Note: the PDK is modified. The flow below ran on ASAP7 with modified .lib files, in which the cells' delays, pin capacitances and power were randomly rescaled. The results are therefore not those of the original ASAP7. The other PDK files (.lef, .gds, wire RC) are unchanged.

--- src/rtl/jk_excitation_ctrl_if.sv ---
// Command and excitation bundle for jk_excitation_ctrl; master is the command source, slave is the controller.
interface jk_excitation_ctrl_if #(
  parameter int WIDTH = 4
);
  logic             cmd_valid;
  logic             cmd_ready;
  logic [2:0]       cmd_op;
  logic [WIDTH-1:0] cmd_data;
  logic [7:0]       cmd_count;
  logic [WIDTH-1:0] J;
  logic [WIDTH-1:0] K;
  logic [WIDTH-1:0] Q;
  logic [WIDTH-1:0] NQ;
  logic             busy;
  logic             done;

  modport master (
    output cmd_valid, cmd_op, cmd_data, cmd_count,
    input  cmd_ready, J, K, Q, NQ, busy, done
  );

  modport slave (
    input  cmd_valid, cmd_op, cmd_data, cmd_count,
    output cmd_ready, J, K, Q, NQ, busy, done
  );
endinterface

--- src/rtl/jk_excitation_ctrl.sv ---
// Turns a desired next state into J/K excitation for a WIDTH-bit JK bank; JK_TOGGLE_PREF_EN picks toggle-form don't-cares.
// Latency: done n+1 cycles after accept (n = count or 1); backpressure: cmd_ready only in IDLE, commands are never queued.
module jk_excitation_ctrl #(
  parameter int WIDTH = 4
) (
  input  logic C,
  input  logic CLEAR,
  jk_excitation_ctrl_if.slave bus
);
  localparam logic [2:0] OP_HOLD  = 3'b000;
  localparam logic [2:0] OP_LOAD  = 3'b001;
  localparam logic [2:0] OP_UP    = 3'b010;
  localparam logic [2:0] OP_DOWN  = 3'b011;
  localparam logic [2:0] OP_TOGL  = 3'b100;
  localparam logic [2:0] OP_CLRM  = 3'b101;

  typedef enum logic [1:0] {ST_IDLE, ST_RUN, ST_DONE} state_t;

  typedef struct packed {
    logic [2:0]       op;
    logic [WIDTH-1:0] data;
  } cmd_t;

  state_t           state_q, state_d;
  cmd_t             cmd_q, cmd_d;
  logic [7:0]       cnt_q, cnt_d;
  logic [WIDTH-1:0] q_q, q_d;
  logic [WIDTH-1:0] tgt;
  logic [WIDTH-1:0] j_v, k_v;
  logic             in_is_count;

  // Desired next state of the bank for the latched command.
  always_comb begin
    tgt = q_q;
    case (cmd_q.op)
      OP_LOAD: tgt = cmd_q.data;
      OP_UP:   tgt = q_q + WIDTH'(1);
      OP_DOWN: tgt = q_q - WIDTH'(1);
      OP_TOGL: tgt = q_q ^ cmd_q.data;
      OP_CLRM: tgt = q_q & ~cmd_q.data;
      default: tgt = q_q;
    endcase
  end

  always_comb begin
    j_v = '0;
    k_v = '0;
    if (state_q == ST_RUN) begin
`ifdef JK_TOGGLE_PREF_EN
      j_v = q_q ^ tgt;
      k_v = q_q ^ tgt;
`else
      j_v = ~q_q & tgt;
      k_v = q_q & ~tgt;
`endif
    end
  end

  assign in_is_count = (bus.cmd_op == OP_UP) || (bus.cmd_op == OP_DOWN);

  always_comb begin
    state_d = state_q;
    cmd_d   = cmd_q;
    cnt_d   = cnt_q;
    // JK characteristic; J=K=0 outside RUN, so Q holds there.
    q_d     = (j_v & ~q_q) | (~k_v & q_q);
    case (state_q)
      ST_IDLE: begin
        if (bus.cmd_valid) begin
          cmd_d.op   = bus.cmd_op;
          cmd_d.data = bus.cmd_data;
          cnt_d      = in_is_count ? bus.cmd_count : 8'd1;
          state_d    = (in_is_count && (bus.cmd_count == 8'd0)) ? ST_DONE : ST_RUN;
        end
      end
      ST_RUN: begin
        cnt_d = cnt_q - 8'd1;
        if (cnt_q <= 8'd1) begin
          state_d = ST_DONE;
        end
      end
      ST_DONE: state_d = ST_IDLE;
      default: state_d = ST_IDLE;
    endcase
  end

  always_ff @(posedge C) begin
    if (CLEAR) begin
      state_q <= ST_IDLE;
      cmd_q   <= '{op: OP_HOLD, data: '0};
      cnt_q   <= 8'd0;
      q_q     <= '0;
    end else begin
      state_q <= state_d;
      cmd_q   <= cmd_d;
      cnt_q   <= cnt_d;
      q_q     <= q_d;
    end
  end

  assign bus.cmd_ready = (state_q == ST_IDLE);
  assign bus.busy      = (state_q == ST_RUN) || (state_q == ST_DONE);
  assign bus.done      = (state_q == ST_DONE);
  assign bus.J         = j_v;
  assign bus.K         = k_v;
  assign bus.Q         = q_q;
  assign bus.NQ        = ~q_q;
endmodule

--- src/flat_wrapper.sv ---
// flat-port wrapper written by rule: the top's interface ports become plain ports
module jk_excitation_ctrl_flat 
#(
  parameter int WIDTH = 4
)
  (C, CLEAR, bus_cmd_valid, bus_cmd_op, bus_cmd_data, bus_cmd_count, bus_cmd_ready, bus_J, bus_K, bus_Q, bus_NQ, bus_busy, bus_done);
  jk_excitation_ctrl_if #(.WIDTH(WIDTH)) bus_i ();
  input  logic C;
  input  logic CLEAR;
  input wire logic [$bits(bus_i.cmd_valid)-1:0] bus_cmd_valid;
  input wire logic [$bits(bus_i.cmd_op)-1:0] bus_cmd_op;
  input wire logic [$bits(bus_i.cmd_data)-1:0] bus_cmd_data;
  input wire logic [$bits(bus_i.cmd_count)-1:0] bus_cmd_count;
  output wire logic [$bits(bus_i.cmd_ready)-1:0] bus_cmd_ready;
  output wire logic [$bits(bus_i.J)-1:0] bus_J;
  output wire logic [$bits(bus_i.K)-1:0] bus_K;
  output wire logic [$bits(bus_i.Q)-1:0] bus_Q;
  output wire logic [$bits(bus_i.NQ)-1:0] bus_NQ;
  output wire logic [$bits(bus_i.busy)-1:0] bus_busy;
  output wire logic [$bits(bus_i.done)-1:0] bus_done;
  assign bus_i.cmd_valid = bus_cmd_valid;
  assign bus_i.cmd_op = bus_cmd_op;
  assign bus_i.cmd_data = bus_cmd_data;
  assign bus_i.cmd_count = bus_cmd_count;
  assign bus_cmd_ready = bus_i.cmd_ready;
  assign bus_J = bus_i.J;
  assign bus_K = bus_i.K;
  assign bus_Q = bus_i.Q;
  assign bus_NQ = bus_i.NQ;
  assign bus_busy = bus_i.busy;
  assign bus_done = bus_i.done;
  jk_excitation_ctrl #(.WIDTH(WIDTH)) u_core (.C(C), .CLEAR(CLEAR), .bus(bus_i));
endmodule
--- config.mk ---
export PLATFORM = asap7
export DESIGN_NAME = jk_excitation_ctrl_flat
export DESIGN_NICKNAME = d
export VERILOG_FILES = /design/src/rtl/jk_excitation_ctrl_if.sv /design/src/rtl/jk_excitation_ctrl.sv /design/src/flat_wrapper.sv
export SDC_FILE = /design/constraint.sdc
export NUM_CORES = 1
export LEC_CHECK = 0
export BUFFER_PORTS_ARGS = -buffer_cell BUFx4_ASAP7_75t_R
export CAP_MARGIN = 20
export CORE_UTILIZATION = 59
export CORNER = TC
export DETAILED_ROUTE_END_ITERATION = 16
export PLACE_DENSITY = 0.86
export SETUP_SLACK_MARGIN = 30.0
export SYNTH_ARGS = -nofsm -noshare
export SYNTH_HDL_FRONTEND = slang
export SYNTH_SLANG_ARGS = --single-unit
export TC_NLDM_LIB_FILES = /design/modified/asap7sc7p5t_AO_RVT_TT_nldm_211120.lib /design/modified/asap7sc7p5t_INVBUF_RVT_TT_nldm_220122.lib /design/modified/asap7sc7p5t_OA_RVT_TT_nldm_211120.lib /design/modified/asap7sc7p5t_SIMPLE_RVT_TT_nldm_211120.lib /design/modified/asap7sc7p5t_SEQ_RVT_TT_nldm_220123.lib
export TNS_END_PERCENT = 20
--- constraint.sdc ---
# times in ps, capacitances in fF
create_clock -name C -period 740 [get_ports C]
set_input_delay 185 -clock C [delete_from_list [all_inputs] [get_ports C]]
set_output_delay 185 -clock C [all_outputs]
set_load 2 [all_outputs]
--- asap7_excerpts/config.mk ---
# From asap7/config.mk (excerpt)
# The design's config.mk overrides what is set with ?=.
export DONT_USE_CELLS          = *x1p*_ASAP7* *xp*_ASAP7*
export DONT_USE_CELLS          += SDF* ICG*
export PLACE_DENSITY ?= 0.60
export MIN_ROUTING_LAYER       ?= M2
export MIN_CLK_ROUTING_LAYER   ?= M4
export MAX_ROUTING_LAYER       ?= M7
--- asap7_excerpts/tech.lef ---
# From asap7/lef/asap7_tech_1x_201209.lef (excerpt)
LAYER M1
  TYPE ROUTING ;
  DIRECTION VERTICAL ;
  PITCH 0.036 ;
  WIDTH 0.018 ;
END M1
LAYER M2
  TYPE ROUTING ;
  DIRECTION HORIZONTAL ;
  WIDTH 0.018 ;
  PITCH 0.045 0.036 ;
END M2
LAYER M3
  TYPE ROUTING ;
  DIRECTION VERTICAL ;
  PITCH 0.036 ;
  WIDTH 0.018 ;
END M3
LAYER M4
  TYPE ROUTING ;
  DIRECTION HORIZONTAL ;
  PITCH 0.048 ;
  WIDTH 0.024 ;
END M4
LAYER M5
  TYPE ROUTING ;
  DIRECTION VERTICAL ;
  PITCH 0.048 ;
  WIDTH 0.024 ;
END M5
LAYER M6
  TYPE ROUTING ;
  DIRECTION HORIZONTAL ;
  PITCH 0.064 ;
  WIDTH 0.032 ;
END M6
LAYER M7
  TYPE ROUTING ;
  DIRECTION VERTICAL ;
  PITCH 0.064 ;
  WIDTH 0.032 ;
  TYPE ROUTING ;
  DIRECTION VERTICAL ;
END M7
# From asap7/lef/asap7sc7p5t_28_R_1x_220121a.lef (excerpt)
SITE asap7sc7p5t
  CLASS CORE ;
  SIZE 0.054 BY 0.270 ;
END asap7sc7p5t
--- asap7_excerpts/setRC.tcl ---
# From asap7/setRC.tcl (excerpt)
# Resistance in kohm and capacitance in fF, per um of wire. Final timing uses extracted values instead.
set_layer_rc -layer M2 -resistance 4.62311E-02 -capacitance 1.84542E-01
set_layer_rc -layer M3 -resistance 3.63251E-02 -capacitance 1.53955E-01
set_layer_rc -layer M4 -resistance 2.03083E-02 -capacitance 1.89434E-01
set_layer_rc -layer M5 -resistance 1.93005E-02 -capacitance 1.71593E-01
set_layer_rc -layer M6 -resistance 1.18619E-02 -capacitance 1.76146E-01
set_layer_rc -layer M7 -resistance 1.25311E-02 -capacitance 1.47030E-01
set_wire_rc -signal -resistance 3.23151E-02 -capacitance 1.73323E-01
set_wire_rc -clock -resistance 5.13971E-02 -capacitance 1.44549E-01
--- asap7_excerpts/modified/cells.lib ---
/* modified .lib (not the original values) */
/* Excerpt of the modified library that the flow read. It holds, for a selection of cell families,
   the type with the most instances after synthesis of run 1. Some cells of the worst setup path
   after layout of run 1 are included. Delay tables are given for some arcs of that path, cut to the
   rows and columns near its slews and loads. Where several tables fit an arc's edges, the slowest
   sets its delay; tables that set no delay on this path are left out. Further tables are examples,
   with their first few index points only. Units and nominal conditions, the same in each file, are
   given once. Everything else is left out. */
/* /design/modified/asap7sc7p5t_AO_RVT_TT_nldm_211120.lib (modified) */
library (asap7sc7p5t_AO_RVT_TT_nldm_211120) {
  delay_model : table_lookup;
  capacitive_load_unit (1,ff);
  leakage_power_unit : "1pW";
  time_unit : "1ps";
  voltage_unit : "1V";
  nom_voltage : 0.7;
  lu_table_template (delay_template_7x7_x1) {
    variable_1 : input_net_transition;
    variable_2 : total_output_net_capacitance;
  }
  power_lut_template (power_template_7x7_x1) {
    variable_1 : input_transition_time;
    variable_2 : total_output_net_capacitance;
  }
  cell (AO21x1_ASAP7_75t_R) {
    area : 0.08748;
    leakage_power () {
      value : 99.4931;
    }
    pin (Y) {
      direction : output;
      function : "(A1 * A2) + (B)";
      timing () {
        related_pin : "A2";
        timing_sense : positive_unate;
        timing_type : combinational;
        cell_fall (delay_template_7x7_x1) {
          index_1 ("5, 10, 20");
          index_2 ("0.72, 1.44, 2.88");
          values ( \
            "12.0956, 14.0261, 17.3733", \
            "13.0054, 14.9382, 18.2189", \
            "14.9367, 16.8643, 20.2035" \
          );
        }
      }
      internal_power () {
        related_pin : "B";
        when : "(!A1 * !A2)";
        rise_power (power_template_7x7_x1) {
          index_1 ("5, 10, 20");
          index_2 ("0.72, 1.44, 2.88");
          values ( \
            "0.101072, 0.105126, 0.108445", \
            "0.096912, 0.100737, 0.104178", \
            "0.092836, 0.0960597, 0.100402" \
          );
        }
      }
    }
    pin (A1) {
      direction : input;
      capacitance : 0.461501;
      rise_capacitance : 0.461501;
      fall_capacitance : 0.454408;
    }
    pin (A2) {
      direction : input;
      capacitance : 0.473117;
      rise_capacitance : 0.473117;
      fall_capacitance : 0.472776;
    }
    pin (B) {
      direction : input;
      capacitance : 0.473712;
      rise_capacitance : 0.468543;
      fall_capacitance : 0.473712;
    }
  }
}
/* /design/modified/asap7sc7p5t_INVBUF_RVT_TT_nldm_220122.lib (modified) */
library (asap7sc7p5t_INVBUF_RVT_TT_nldm_211120) {
  lu_table_template (delay_template_7x7_x1) {
    variable_1 : input_net_transition;
    variable_2 : total_output_net_capacitance;
  }
  cell (BUFx2_ASAP7_75t_R) {
    area : 0.0729;
    leakage_power () {
      value : 140.519;
    }
    pin (Y) {
      direction : output;
      function : "A";
    }
    pin (A) {
      direction : input;
      capacitance : 0.443452;
      rise_capacitance : 0.443452;
      fall_capacitance : 0.443411;
    }
  }
  cell (BUFx4_ASAP7_75t_R) {
    area : 0.10206;
    pin (Y) {
      direction : output;
      function : "A";
      timing () {
        related_pin : "A";
        timing_sense : positive_unate;
        timing_type : combinational;
        cell_rise (delay_template_7x7_x1) {
          index_1 ("10, 20");
          index_2 ("2.88, 5.76, 11.52");
          values ( \
            "20.073, 23.2273, 28.3095", \
            "22.8919, 25.9005, 31.0459" \
          );
        }
      }
    }
    pin (A) {
      direction : input;
      capacitance : 0.447163;
      rise_capacitance : 0.447163;
      fall_capacitance : 0.447033;
    }
  }
  cell (INVx1_ASAP7_75t_R) {
    area : 0.04374;
    leakage_power () {
      value : 31.2069;
    }
    pin (Y) {
      direction : output;
      function : "!A";
    }
    pin (A) {
      direction : input;
      capacitance : 0.452547;
      rise_capacitance : 0.452547;
      fall_capacitance : 0.452342;
    }
  }
  cell (INVx5_ASAP7_75t_R) {
    area : 0.10206;
    pin (Y) {
      direction : output;
      function : "!A";
      timing () {
        related_pin : "A";
        timing_sense : negative_unate;
        timing_type : combinational;
        cell_rise (delay_template_7x7_x1) {
          index_1 ("40, 80");
          index_2 ("2.88, 5.76, 11.52");
          values ( \
            "11.506, 15.284, 20.9748", \
            "15.4599, 20.7439, 28.662" \
          );
        }
      }
    }
    pin (A) {
      direction : input;
      capacitance : 2.12247;
      rise_capacitance : 2.12207;
      fall_capacitance : 2.12247;
    }
  }
}
/* /design/modified/asap7sc7p5t_OA_RVT_TT_nldm_211120.lib (modified) */
library (asap7sc7p5t_OA_RVT_TT_nldm_211120) {
  lu_table_template (delay_template_7x7_x1) {
    variable_1 : input_net_transition;
    variable_2 : total_output_net_capacitance;
  }
  power_lut_template (power_template_7x7_x1) {
    variable_1 : input_transition_time;
    variable_2 : total_output_net_capacitance;
  }
  cell (OA211x2_ASAP7_75t_R) {
    area : 0.11664;
    leakage_power () {
      value : 90.3142;
    }
    pin (Y) {
      direction : output;
      function : "(A1 * B * C) + (A2 * B * C)";
      timing () {
        related_pin : "A1";
        timing_sense : positive_unate;
        timing_type : combinational;
        cell_rise (delay_template_7x7_x1) {
          index_1 ("5, 10, 20");
          index_2 ("1.44, 2.88, 5.76");
          values ( \
            "25.2677, 29.289, 36.0028", \
            "26.6211, 30.6473, 37.3532", \
            "29.5938, 33.6056, 40.2917" \
          );
        }
      }
      internal_power () {
        related_pin : "C";
        when : "(!A1 * A2 * B)";
        rise_power (power_template_7x7_x1) {
          index_1 ("5, 10");
          index_2 ("1.44, 2.88, 5.76");
          values ( \
            "0.107646, 0.111182, 0.1157", \
            "0.106519, 0.110134, 0.114962" \
          );
        }
      }
    }
    pin (A1) {
      direction : input;
      capacitance : 0.419759;
      rise_capacitance : 0.415486;
      fall_capacitance : 0.419759;
    }
    pin (A2) {
      direction : input;
      capacitance : 0.444541;
      rise_capacitance : 0.44432;
      fall_capacitance : 0.444541;
    }
    pin (B) {
      direction : input;
      capacitance : 0.338678;
      rise_capacitance : 0.338678;
      fall_capacitance : 0.333292;
    }
    pin (C) {
      direction : input;
      capacitance : 0.34783;
      rise_capacitance : 0.34783;
      fall_capacitance : 0.340436;
    }
  }
}
/* /design/modified/asap7sc7p5t_SIMPLE_RVT_TT_nldm_211120.lib (modified) */
library (asap7sc7p5t_SIMPLE_RVT_TT_nldm_211120) {
  lu_table_template (delay_template_7x7_x1) {
    variable_1 : input_net_transition;
    variable_2 : total_output_net_capacitance;
  }
  cell (AND2x2_ASAP7_75t_R) {
    area : 0.08748;
    leakage_power () {
      value : 100.357;
    }
    pin (Y) {
      direction : output;
      function : "(A * B)";
      timing () {
        related_pin : "A";
        timing_sense : positive_unate;
        timing_type : combinational;
        cell_rise (delay_template_7x7_x1) {
          index_1 ("5, 10");
          index_2 ("1.44, 2.88");
          values ( \
            "12.9503, 15.3383", \
            "13.7575, 16.1383" \
          );
        }
      }
    }
    pin (A) {
      direction : input;
      capacitance : 0.45916;
      rise_capacitance : 0.45916;
      fall_capacitance : 0.446598;
    }
    pin (B) {
      direction : input;
      capacitance : 0.500006;
      rise_capacitance : 0.499724;
      fall_capacitance : 0.500006;
    }
  }
  cell (FAx1_ASAP7_75t_R) {
    area : 0.20412;
    leakage_power () {
      value : 178.239;
    }
    pin (CON) {
      direction : output;
      function : "(!A * !B) + (!A * !CI) + (!B * !CI)";
      timing () {
        related_pin : "CI";
        timing_sense : negative_unate;
        timing_type : combinational;
        when : "(!A * B)";
        cell_rise (delay_template_7x7_x1) {
          index_1 ("10, 20, 40");
          index_2 ("0.72, 1.44, 2.88");
          values ( \
            "20.8752, 26.9127, 38.8004", \
            "24.0139, 30.1421, 42.0136", \
            "30.662, 37.0073, 48.8844" \
          );
        }
      }
    }
    pin (SN) {
      direction : output;
      function : "(A * B * !CI) + (A * !B * CI) + (!A * B * CI) + (!A * !B * !CI)";
    }
    pin (A) {
      direction : input;
      capacitance : 1.64426;
      rise_capacitance : 1.64096;
      fall_capacitance : 1.64426;
    }
    pin (B) {
      direction : input;
      capacitance : 1.79704;
      rise_capacitance : 1.79627;
      fall_capacitance : 1.79704;
    }
    pin (CI) {
      direction : input;
      capacitance : 1.34501;
      rise_capacitance : 1.34307;
      fall_capacitance : 1.34501;
    }
  }
  cell (NAND2x1_ASAP7_75t_R) {
    area : 0.08748;
    leakage_power () {
      value : 68.4266;
    }
    pin (Y) {
      direction : output;
      function : "(!A) + (!B)";
      timing () {
        related_pin : "A";
        timing_sense : negative_unate;
        timing_type : combinational;
        cell_rise (delay_template_7x7_x1) {
          index_1 ("5, 10, 20");
          index_2 ("0.72, 1.44, 2.88");
          values ( \
            "9.13185, 11.7403, 16.8281", \
            "10.6414, 13.3355, 18.4063", \
            "13.8606, 16.504, 21.6375" \
          );
        }
      }
    }
    pin (A) {
      direction : input;
      capacitance : 0.881263;
      rise_capacitance : 0.881263;
      fall_capacitance : 0.849034;
    }
    pin (B) {
      direction : input;
      capacitance : 0.881395;
      rise_capacitance : 0.88007;
      fall_capacitance : 0.881395;
    }
  }
  cell (NOR2x1_ASAP7_75t_R) {
    area : 0.08748;
    leakage_power () {
      value : 66.4709;
    }
    pin (Y) {
      direction : output;
      function : "(!A * !B)";
    }
    pin (A) {
      direction : input;
      capacitance : 0.931265;
      rise_capacitance : 0.896281;
      fall_capacitance : 0.931265;
    }
    pin (B) {
      direction : input;
      capacitance : 0.945977;
      rise_capacitance : 0.945977;
      fall_capacitance : 0.94368;
    }
  }
  cell (NOR3x1_ASAP7_75t_R) {
    area : 0.16038;
    pin (Y) {
      direction : output;
      function : "(!A * !B * !C)";
      timing () {
        related_pin : "B";
        timing_sense : negative_unate;
        timing_type : combinational;
        cell_rise (delay_template_7x7_x1) {
          index_1 ("10, 20, 40");
          index_2 ("0.72, 1.44");
          values ( \
            "13.9372, 17.1043", \
            "16.5449, 19.9739", \
            "19.9789, 24.1196" \
          );
        }
      }
    }
    pin (A) {
      direction : input;
      capacitance : 1.22373;
      rise_capacitance : 1.22373;
      fall_capacitance : 1.22087;
    }
    pin (B) {
      direction : input;
      capacitance : 1.18874;
      rise_capacitance : 1.14108;
      fall_capacitance : 1.18874;
    }
    pin (C) {
      direction : input;
      capacitance : 1.14874;
      rise_capacitance : 1.09605;
      fall_capacitance : 1.14874;
    }
  }
  cell (OR3x1_ASAP7_75t_R) {
    area : 0.08748;
    leakage_power () {
      value : 93.8472;
    }
    pin (Y) {
      direction : output;
      function : "(A) + (B) + (C)";
      timing () {
        related_pin : "A";
        timing_sense : positive_unate;
        timing_type : combinational;
        cell_rise (delay_template_7x7_x1) {
          index_1 ("5, 10, 20, 40");
          index_2 ("0.72, 1.44, 2.88");
          values ( \
            "9.84548, 12.1101, 16.4137", \
            "11.0855, 13.3458, 17.6563", \
            "13.213, 15.4788, 19.794", \
            "16.0108, 18.3326, 22.665" \
          );
        }
      }
    }
    pin (A) {
      direction : input;
      capacitance : 0.514613;
      rise_capacitance : 0.514613;
      fall_capacitance : 0.512788;
    }
    pin (B) {
      direction : input;
      capacitance : 0.481164;
      rise_capacitance : 0.471316;
      fall_capacitance : 0.481164;
    }
    pin (C) {
      direction : input;
      capacitance : 0.481413;
      rise_capacitance : 0.470647;
      fall_capacitance : 0.481413;
    }
  }
  cell (XNOR2x1_ASAP7_75t_R) {
    area : 0.17496;
    pin (Y) {
      direction : output;
      function : "(A * B) + (!A * !B)";
      timing () {
        related_pin : "B";
        timing_sense : positive_unate;
        timing_type : combinational;
        when : "A";
        cell_rise (delay_template_7x7_x1) {
          index_1 ("20, 40, 80");
          index_2 ("0.72, 1.44, 2.88");
          values ( \
            "23.9702, 26.1004, 29.8401", \
            "27.8897, 30.1133, 33.9681", \
            "33.8823, 36.1874, 40.1007" \
          );
        }
      }
    }
    pin (A) {
      direction : input;
      capacitance : 1.10928;
      rise_capacitance : 1.08504;
      fall_capacitance : 1.10928;
    }
    pin (B) {
      direction : input;
      capacitance : 1.10694;
      rise_capacitance : 1.09897;
      fall_capacitance : 1.10694;
    }
  }
  cell (XNOR2x2_ASAP7_75t_R) {
    area : 0.16038;
    leakage_power () {
      value : 120.634;
    }
    pin (Y) {
      direction : output;
      function : "(A * B) + (!A * !B)";
    }
    pin (A) {
      direction : input;
      capacitance : 0.710038;
      rise_capacitance : 0.706927;
      fall_capacitance : 0.710038;
    }
    pin (B) {
      direction : input;
      capacitance : 0.686454;
      rise_capacitance : 0.686454;
      fall_capacitance : 0.610112;
    }
  }
}
/* /design/modified/asap7sc7p5t_SEQ_RVT_TT_nldm_220123.lib (modified) */
library (asap7sc7p5t_SEQ_RVT_TT_nldm_220123) {
  lu_table_template (delay_template_7x7) {
    variable_1 : input_net_transition;
    variable_2 : total_output_net_capacitance;
  }
  power_lut_template (passive_power_template_7x1) {
    variable_1 : input_transition_time;
  }
  cell (DFFHQNx1_ASAP7_75t_R) {
    area : 0.2916;
    leakage_power () {
      value : 209.061;
    }
    pin (QN) {
      direction : output;
      function : "IQN";
      timing () {
        related_pin : "CLK";
        timing_sense : non_unate;
        timing_type : rising_edge;
        cell_fall (delay_template_7x7) {
          index_1 ("20, 40, 80");
          index_2 ("5.76, 11.52");
          values ( \
            "64.9265, 82.4651", \
            "69.7119, 87.2635", \
            "76.2983, 93.8426" \
          );
        }
      }
    }
    pin (CLK) {
      direction : input;
      capacitance : 0.32282;
      rise_capacitance : 0.322638;
      fall_capacitance : 0.32282;
      internal_power () {
        when : "(!D * !QN)";
        fall_power (passive_power_template_7x1) {
          index_1 ("5, 10, 20");
          values ( \
            "0.522192, 0.519069, 0.5137" \
          );
        }
      }
    }
    pin (D) {
      direction : input;
      capacitance : 0.379999;
      rise_capacitance : 0.379999;
      fall_capacitance : 0.37788;
    }
    ff (IQN,IQNN) {
      clocked_on : "CLK";
      next_state : "!D";
    }
  }
}
(results with the modified .lib)
# The excerpt's cells in the synthesized netlist of run 1
# synth_cell_usage
cell,n,total_area_um2
INVx1,24,1.050
DFFHQNx1,21,6.124
AO21x1,19,1.662
AND2x2,14,1.225
BUFx2,13,0.948
OA211x2,11,1.283
OR3x1,9,0.787
NAND2x1,7,0.612
NOR2x1,6,0.525
XNOR2x2,2,0.321
FAx1,1,0.204
XNOR2x1,1,0.175
NOR3x1,1,0.160
INVx5,1,0.102
types not in the excerpt (22),65,6.911
total,195,22.089

# Cell delays on the worst setup path of the routed design of run 1
# Loads are pin plus wire capacitance. Wire resistance can move a delay away from a plain table lookup.
# layout_path_start
path_type,reg2out
launch_clock_arrival_ps,33.0
# layout_path_arcs
cell,pins,edges,wire_delay_in_ps,in_slew_ps,load_cap_fF,arc_delay_ps,out_arrival_ps
DFFHQNx1,CLK to QN,rise to fall,0.0,22.3,6.58,67.8,100.9
INVx5,A to Y,fall to rise,0.2,51.1,5.15,15.8,116.8
OR3x1,A to Y,rise to rise,0.2,18.6,1.10,14.1,131.1
INVx1,A to Y,rise to fall,0.1,10.4,1.56,8.8,140.0
FAx1,CI to CON,fall to rise,0.1,11.1,1.13,24.6,164.8
XNOR2x1,B to Y,rise to rise,0.1,43.4,0.94,29.1,193.9
XNOR2x2,B to Y,rise to fall,0.1,25.3,0.62,39.1,233.1
AO21x1,A2 to Y,fall to fall,0.1,10.1,0.60,12.7,245.8
AO21x1,A2 to Y,fall to fall,0.0,6.0,2.77,17.2,263.1
NOR3x1,B to Y,fall to rise,0.2,15.7,0.48,14.3,277.5
BUFx4,A to Y,rise to rise,0.0,18.2,2.15,21.6,299.2
# layout_capture
arrival_time_ps,299.3
t_required_ps,555.0
slack_ps,255.7

(results with the modified .lib)
==> results.ini, run 1 <==
[drt]
wl_um=433
drtIter0Drc=28
drtAntennaViolNets=0
drc=0
vias_per_cell=6.829
drt-pass1-iter-count=3
num_vias=1796
routedWlPerCell_um=1.646

[power_and_ir_drop]
powerDensity_mw_per_mm2=3507
p_sw_uw=30.20
peakVddDrop_mv=1.098
power_frac_seq=0.435
comb_power_share=0.415
p_int_uw=61.11
p_sw_frac=0.3307
p_clk_frac=0.150
p_leak_uw=0.02041

[timing]
setup_tns_ps=0
rsz0062_at_grt=no
hold_viol=0
clock_skew_ps=2.372
fin_crit_sh=0.6545
fin_crit_ps=484.3
slew_headroom=0.7590
timing.fmax_mhz=2065
maxSlewViolCount=0
setup_viol=0
tightest_slew_ps=77.12

[synth]
ys_seq_elements=21
synthesis.area_um2=22.09
yosys_warnings=1
ys_seq_area_frac=0.2772
netlist-cell-type-count=36
synthCells=195
syn_avg_cell_area_um2=0.1133
syn_nets=214

[worst_setup_path]
worstPathMaxFanout=8
start_kind=register
ff2ff_path_depth=9
cp.arrival_ps=299
r2r_end=u_core.bus.Q[2]
required_ps=555
r2r-start=u_core.cmd_q[6]
critPathKind=reg -> out
rrSetupSlack_ps=492
endpoint_kind=output pin

[place]
place_congestion=0.4992
port_buffers=36
dp_hpwl_um=347.9

[grt]
track_usage=0.08427
grt_overflow_total=0
grt_max_degree=18
grt_pass1_wl_um=734
grt_pass1_vias=1716

[job]
cap_violations=0

[clock_network]
clk_pin_slew_ps=22
clkSinkCount=21
h-tree-depth=1
cts_buffers=3
cts_tree=done
clk_path_buf_depth=2
cts_resized=0
cts_root_buf=BUFx2
cts_setup_buffers=0
hold_buffers=0
insertion_delay_ps=34

[floorplanning]
initial_utilization=0.6149
rows=22
die_h_um=8.118
core_um2=35.93
die_w_um=8.118
die_area_um2=65.90
top_level_ports=37

[layout]
insertedDiodeCount=0
num-fill-cells=220
layout-area-overhead-vs-synth_pct=17.89
post-route-util=0.7248
nNetsFinal=239
drive_gt1_frac=0.4247

[min_path]
hp-class=reg -> reg
hold_depth=2
min_to=u_core.cnt_q[3]
min_from=u_core.cnt_q[3]

[status]
status=finished clean

[layer usage]
layer	part of all wire	wire length, µm	GRT usage	up-vias
M1	-	-	-	714
M2	0.35	151	0.1743	953
M3	0.54	233	0.1856	108
M4	0.076	33	0.02060	21
M5	0.032	14	0.02621	0
M6	0	0	0	0
M7	0	0	0	-
[registers in the layout, summed over array words and instances, names as in the netlist]
register        count
u_core.cnt_q        8
u_core.bus.Q        4
u_core.state_q      2
u_core.cmd_q        7
[cells in the final DEF, fill, tap and decap left out, types with 2 or more instances in the layout]
master	netlist	final
INVx1	24	24
BUFx2	13	4
AO21x1	19	19
AND3x1	14	14
OA21x2	11	11
OA211x2	11	11
OR3x1	9	9
BUFx4	0	36
AO22x1	3	3
NOR2x1	6	6
AND4x1	3	3
NAND2x1	7	7
DFFHQNx1	21	21
OAI21x1	4	4
XNOR2x2	2	2
INVx2	3	3
OR2x2	7	7
AO32x1	4	4
AND2x2	14	14
OR4x1	3	3
[critical path, cell delays in order, from the launching register on]
cell      delay [ps]
DFFHQNx1          68
INVx5             16
OR3x1             14
INVx1              9
FAx1              25
XNOR2x1           29
XNOR2x2           39
AO21x1            13
AO21x1            17
NOR3x1            14
BUFx4             22
[how the worst max path moves through the flow]
stage,slack [ps],cells after the start,from,to
CTS,256,10,u_core.cmd_q[6],bus_J[2]
finish,256,10,u_core.cmd_q[6],bus_J[2]
global route,245,10,u_core.cmd_q[6],bus_J[2]
global placement,302,10,u_core.cmd_q[6],bus_J[2]
detailed placement,296,10,u_core.cmd_q[6],bus_J[2]
floorplan,321,7,u_core.bus.Q[1],bus_J[2]
[power by group through the flow]
stage	logic, µW	clock network [µW]	registers, µW
final	37.9	13.7	39.7
after global routing	39.8	14.8	39.9
after CTS	37.8	13.8	39.7
after detailed placement	37.7	0	40.9
after global placement	37.4	0	40.8
after floorplan	32.7	0	39.3
[per-stage QoR]
step	setup slack (ps)	std cells	instance area (µm²)	power, µW	hold slack [ps]
4_1_cts	256.2	263	26.04	91.27	55.42
3_3_place_gp	301.5	259	25.75	78.16	54.73
6_report	255.7	263	26.04	91.33	55.96
3_5_place_dp	295.6	259	25.75	78.60	55.51
5_1_grt	245.5	263	26.04	94.43	57.57
2_1_floorplan	321.4	195	22.09	71.99	53.51
[cell families after synthesis]
family                     share of synthesized area
xor gates and xnor gates                     0.02244
AOI/OAI and AO/OA                             0.2825
adders and majority gates                   0.009241
DFF                                           0.2772
and+or+nand+nor                               0.2898
buffers and inverters                         0.1188
[synthesized netlist by cell type]
cell       n  area share
OAI21x1    4       0.021
BUFx2     13       0.043
NOR3x1     1      0.0073
XNOR2x1    1      0.0079
AO32x1     4       0.021
AND4x1     3       0.014
OA211x2   11       0.058
BUFx4f     1      0.0053
AND5x1     1      0.0053
NOR2x1     6       0.024
AO21x1    19       0.075
DFFHQNx1  21        0.28
OA21x2    11       0.051
OR5x1      1      0.0053
NAND2x2    1      0.0066
BUFx6f     1      0.0066
AND3x1    14       0.055
OR4x1      3       0.014
AND4x2     1      0.0053
AO22x1     3       0.018
OAI22x1    1      0.0066
INVx1     24       0.048
OR3x1      9       0.036
OR2x2      7       0.028
AOI21x1    1      0.0053
XNOR2x2    2       0.015
AO221x1    1      0.0066
AO31x2     1       0.011
INVx2      3      0.0079
AND2x2    14       0.055
NAND2x1    7       0.028
BUFx3      1      0.0040
INVx5      1      0.0046
FAx1       1      0.0092
AOI221x1   1      0.0092
NOR2x2     1      0.0066
[layout make-up]
class                   instances  area, µm²  share of cell area
flip-flops and latches         21      6.124              0.2352
multi-input cells             130      13.34              0.5123
repair buffers                 36      3.674              0.1411
well taps                      44      1.283             0.04927
inverters                      28      1.327             0.05095
clock buffers                   4     0.2916             0.01120
Note: power is estimated with default switching activity, not from simulation.
==> inputs of run 2 (changes only) <==
--- a/config.mk
+++ b/config.mk
@@ -7,10 +7,10 @@
 export LEC_CHECK = 0
 export BUFFER_PORTS_ARGS = -buffer_cell BUFx4_ASAP7_75t_R
 export CAP_MARGIN = 20
-export CORE_UTILIZATION = 59
+export CORE_UTILIZATION = 55
 export CORNER = TC
 export DETAILED_ROUTE_END_ITERATION = 16
-export PLACE_DENSITY = 0.86
+export PLACE_DENSITY = 0.81
 export SETUP_SLACK_MARGIN = 30.0
 export SYNTH_ARGS = -nofsm -noshare
 export SYNTH_HDL_FRONTEND = slang
==> constraint.sdc (replaced) <==
# times in ps, capacitances in fF
create_clock -name C -period 450 [get_ports C]
set_input_delay 112.5 -clock C [delete_from_list [all_inputs] [get_ports C]]
set_output_delay 112.5 -clock C [all_outputs]
set_load 2 [all_outputs]
(results with the modified .lib)
==> results.ini, run 2 (same netlist as run 1, synthesis figures left out) <==
[status]
status=finished clean

[timing]
maxSlewViolCount=0
setup_viol=0
setup_tns_ps=0
fin_crit_sh=0.9009
clock_skew_ps=2.708
timing.fmax_mhz=2467
tightest_slew_ps=75.90
fin_crit_ps=405.4
rsz0062_at_grt=no
slew_headroom=0.7628
hold_viol=0

[min_path]
hold_depth=2
min_to=u_core.cnt_q[3]
hp-class=reg -> reg
min_from=u_core.cnt_q[3]

[clock_network]
cts_tree=done
clk_path_buf_depth=2
insertion_delay_ps=34
clkSinkCount=21
cts_buffers=3
clk_pin_slew_ps=24
h-tree-depth=1
cts_root_buf=BUFx2
hold_buffers=0

[place]
dp_hpwl_um=354.9
place_congestion=0.4774
port_buffers=36

[layout]
post-route-util=0.6777
nNetsFinal=241
largest_reg_flops=8
largest-register=u_core.cnt_q
final_cell_mix=36 x BUFx4, 24 x INVx1, 20 x DFFHQNx1
final-seq-area_um2=6.138
drive_gt1_frac=0.4344
num-fill-cells=222
insertedDiodeCount=0
layout-area-overhead-vs-synth_pct=19.34
multi_input_area_um2=13.34
layout_commonest_cell=BUFx4

[drt]
drc=0
num_vias=1738
wl_m2_um=143
wl_m3_um=235
drtAntennaViolNets=0
routedWlPerCell_um=1.614
top_layer_used=M5
vias_per_cell=6.509
drtIter0Drc=24
drt-pass1-iter-count=3
m4_length_um=42
wl_um=431

[worst_setup_path]
critPathSlowestCell=DFFHQNx1
cp_top_family=flip-flops
worstPathMaxFanout=10
required_ps=338
r2r_end=u_core.bus.Q[2]
start_kind=register
critPathKind=reg -> out
crit_buf_inv=2
endpoint_kind=output pin
r2r-start=u_core.cmd_q[5]
cpMostUsedCell=AO21x1
ff2ff_path_depth=8
cpPeakStageDelay_ps=70
path_cells=OR3x1 -> INVx1 -> FAx1 -> XNOR2x1 -> XNOR2x2 -> AO21x1 -> AO21x1 -> NOR3x1 -> BUFx4
cp.arrival_ps=293
rrSetupSlack_ps=209
worstSetupPathDepth=9

[floorplanning]
die_h_um=8.337
die_w_um=8.337
rows=23
top_level_ports=37
core_um2=38.90
initial_utilization=0.5679
die_area_um2=69.51

[grt]
grt_pass1_vias=1681
grt_overflow_total=0
grt_pass1_wl_um=717
track_usage=0.07936
grt_max_degree=18

[job]
cap_violations=0

[power_and_ir_drop]
peakVddDrop_mv=2.089
p_leak_uw=0.02089
powerDensity_mw_per_mm2=5878

==> run 2: cell count changes in the layout (fill, tap and decap cells not counted), sizes merged <==
cell / previous run / this run
BUF: 40 / 42
==> run 2: worst min-delay path, stage by stage (launching register included) <==
cell and delay, ps:
DFFHQNx1 47, AO32x1 15, NOR2x1 8
==> run 2: final cells by class <==
| type | count | share of cell area |
|---|---|---|
| tap | 46 | 0.05089 |
| multi-input combinational | 130 | 0.5061 |
| sequential | 21 | 0.2329 |
| clock buffer | 4 | 0.01383 |
| inverter | 28 | 0.05033 |
| timing repair buffer | 38 | 0.1460 |
==> run 2: how the worst max path moves through the flow <==
stage | from | endpoint | slack (ps)
after CTS | u_core.cmd_q[6] | bus_J[2] | 37
final | u_core.cmd_q[5] | bus_J[2] | 45
after global placement | u_core.cmd_q[6] | bus_J[2] | 84
after detailed placement | u_core.cmd_q[6] | bus_J[2] | 77
after floorplan | u_core.bus.Q[1] | bus_J[2] | 104
after global routing | u_core.cmd_q[5] | bus_J[2] | 33
==> run 2: metal layers <==
layer / GRT usage / vias up
M1: - / 718
M2: 0.1569 / 907
M3: 0.1833 / 99
M4: 0.02722 / 14
M5: 0.01271 / 0
M6: 0 / 0
M7: 0 / -
==> run 2: timing repair <==
item / CTS / global route
setup buffers: 0 / 2
endpoints found under the setup margin: 0 / 1
gates resized for setup: 0 / 1
==> run 2: stage by stage <==
stage / cells / instance area [µm²] / hold WS [ps] / setup WS (ps) / power (µW)
after floorplan: 195 / 22.09 / 53.51 / 103.9 / 118.4
after global placement: 261 / 25.81 / 55.39 / 84.12 / 128.5
final: 267 / 26.36 / 55.83 / 44.60 / 154.9
after global routing: 267 / 26.36 / 59.27 / 32.67 / 160.5
after CTS: 265 / 26.17 / 55.75 / 36.55 / 154.3
after detailed placement: 261 / 25.81 / 55.70 / 76.61 / 129.3
==> run 2: where the power goes <==
part	switching (µW)	internal [µW]	leakage (µW)
sequential	6.91	58.1	0.00433
combinational	29.6	33.6	0.0161
clock	13.5	13.2	0.000422
total	50.0	105	0.0209
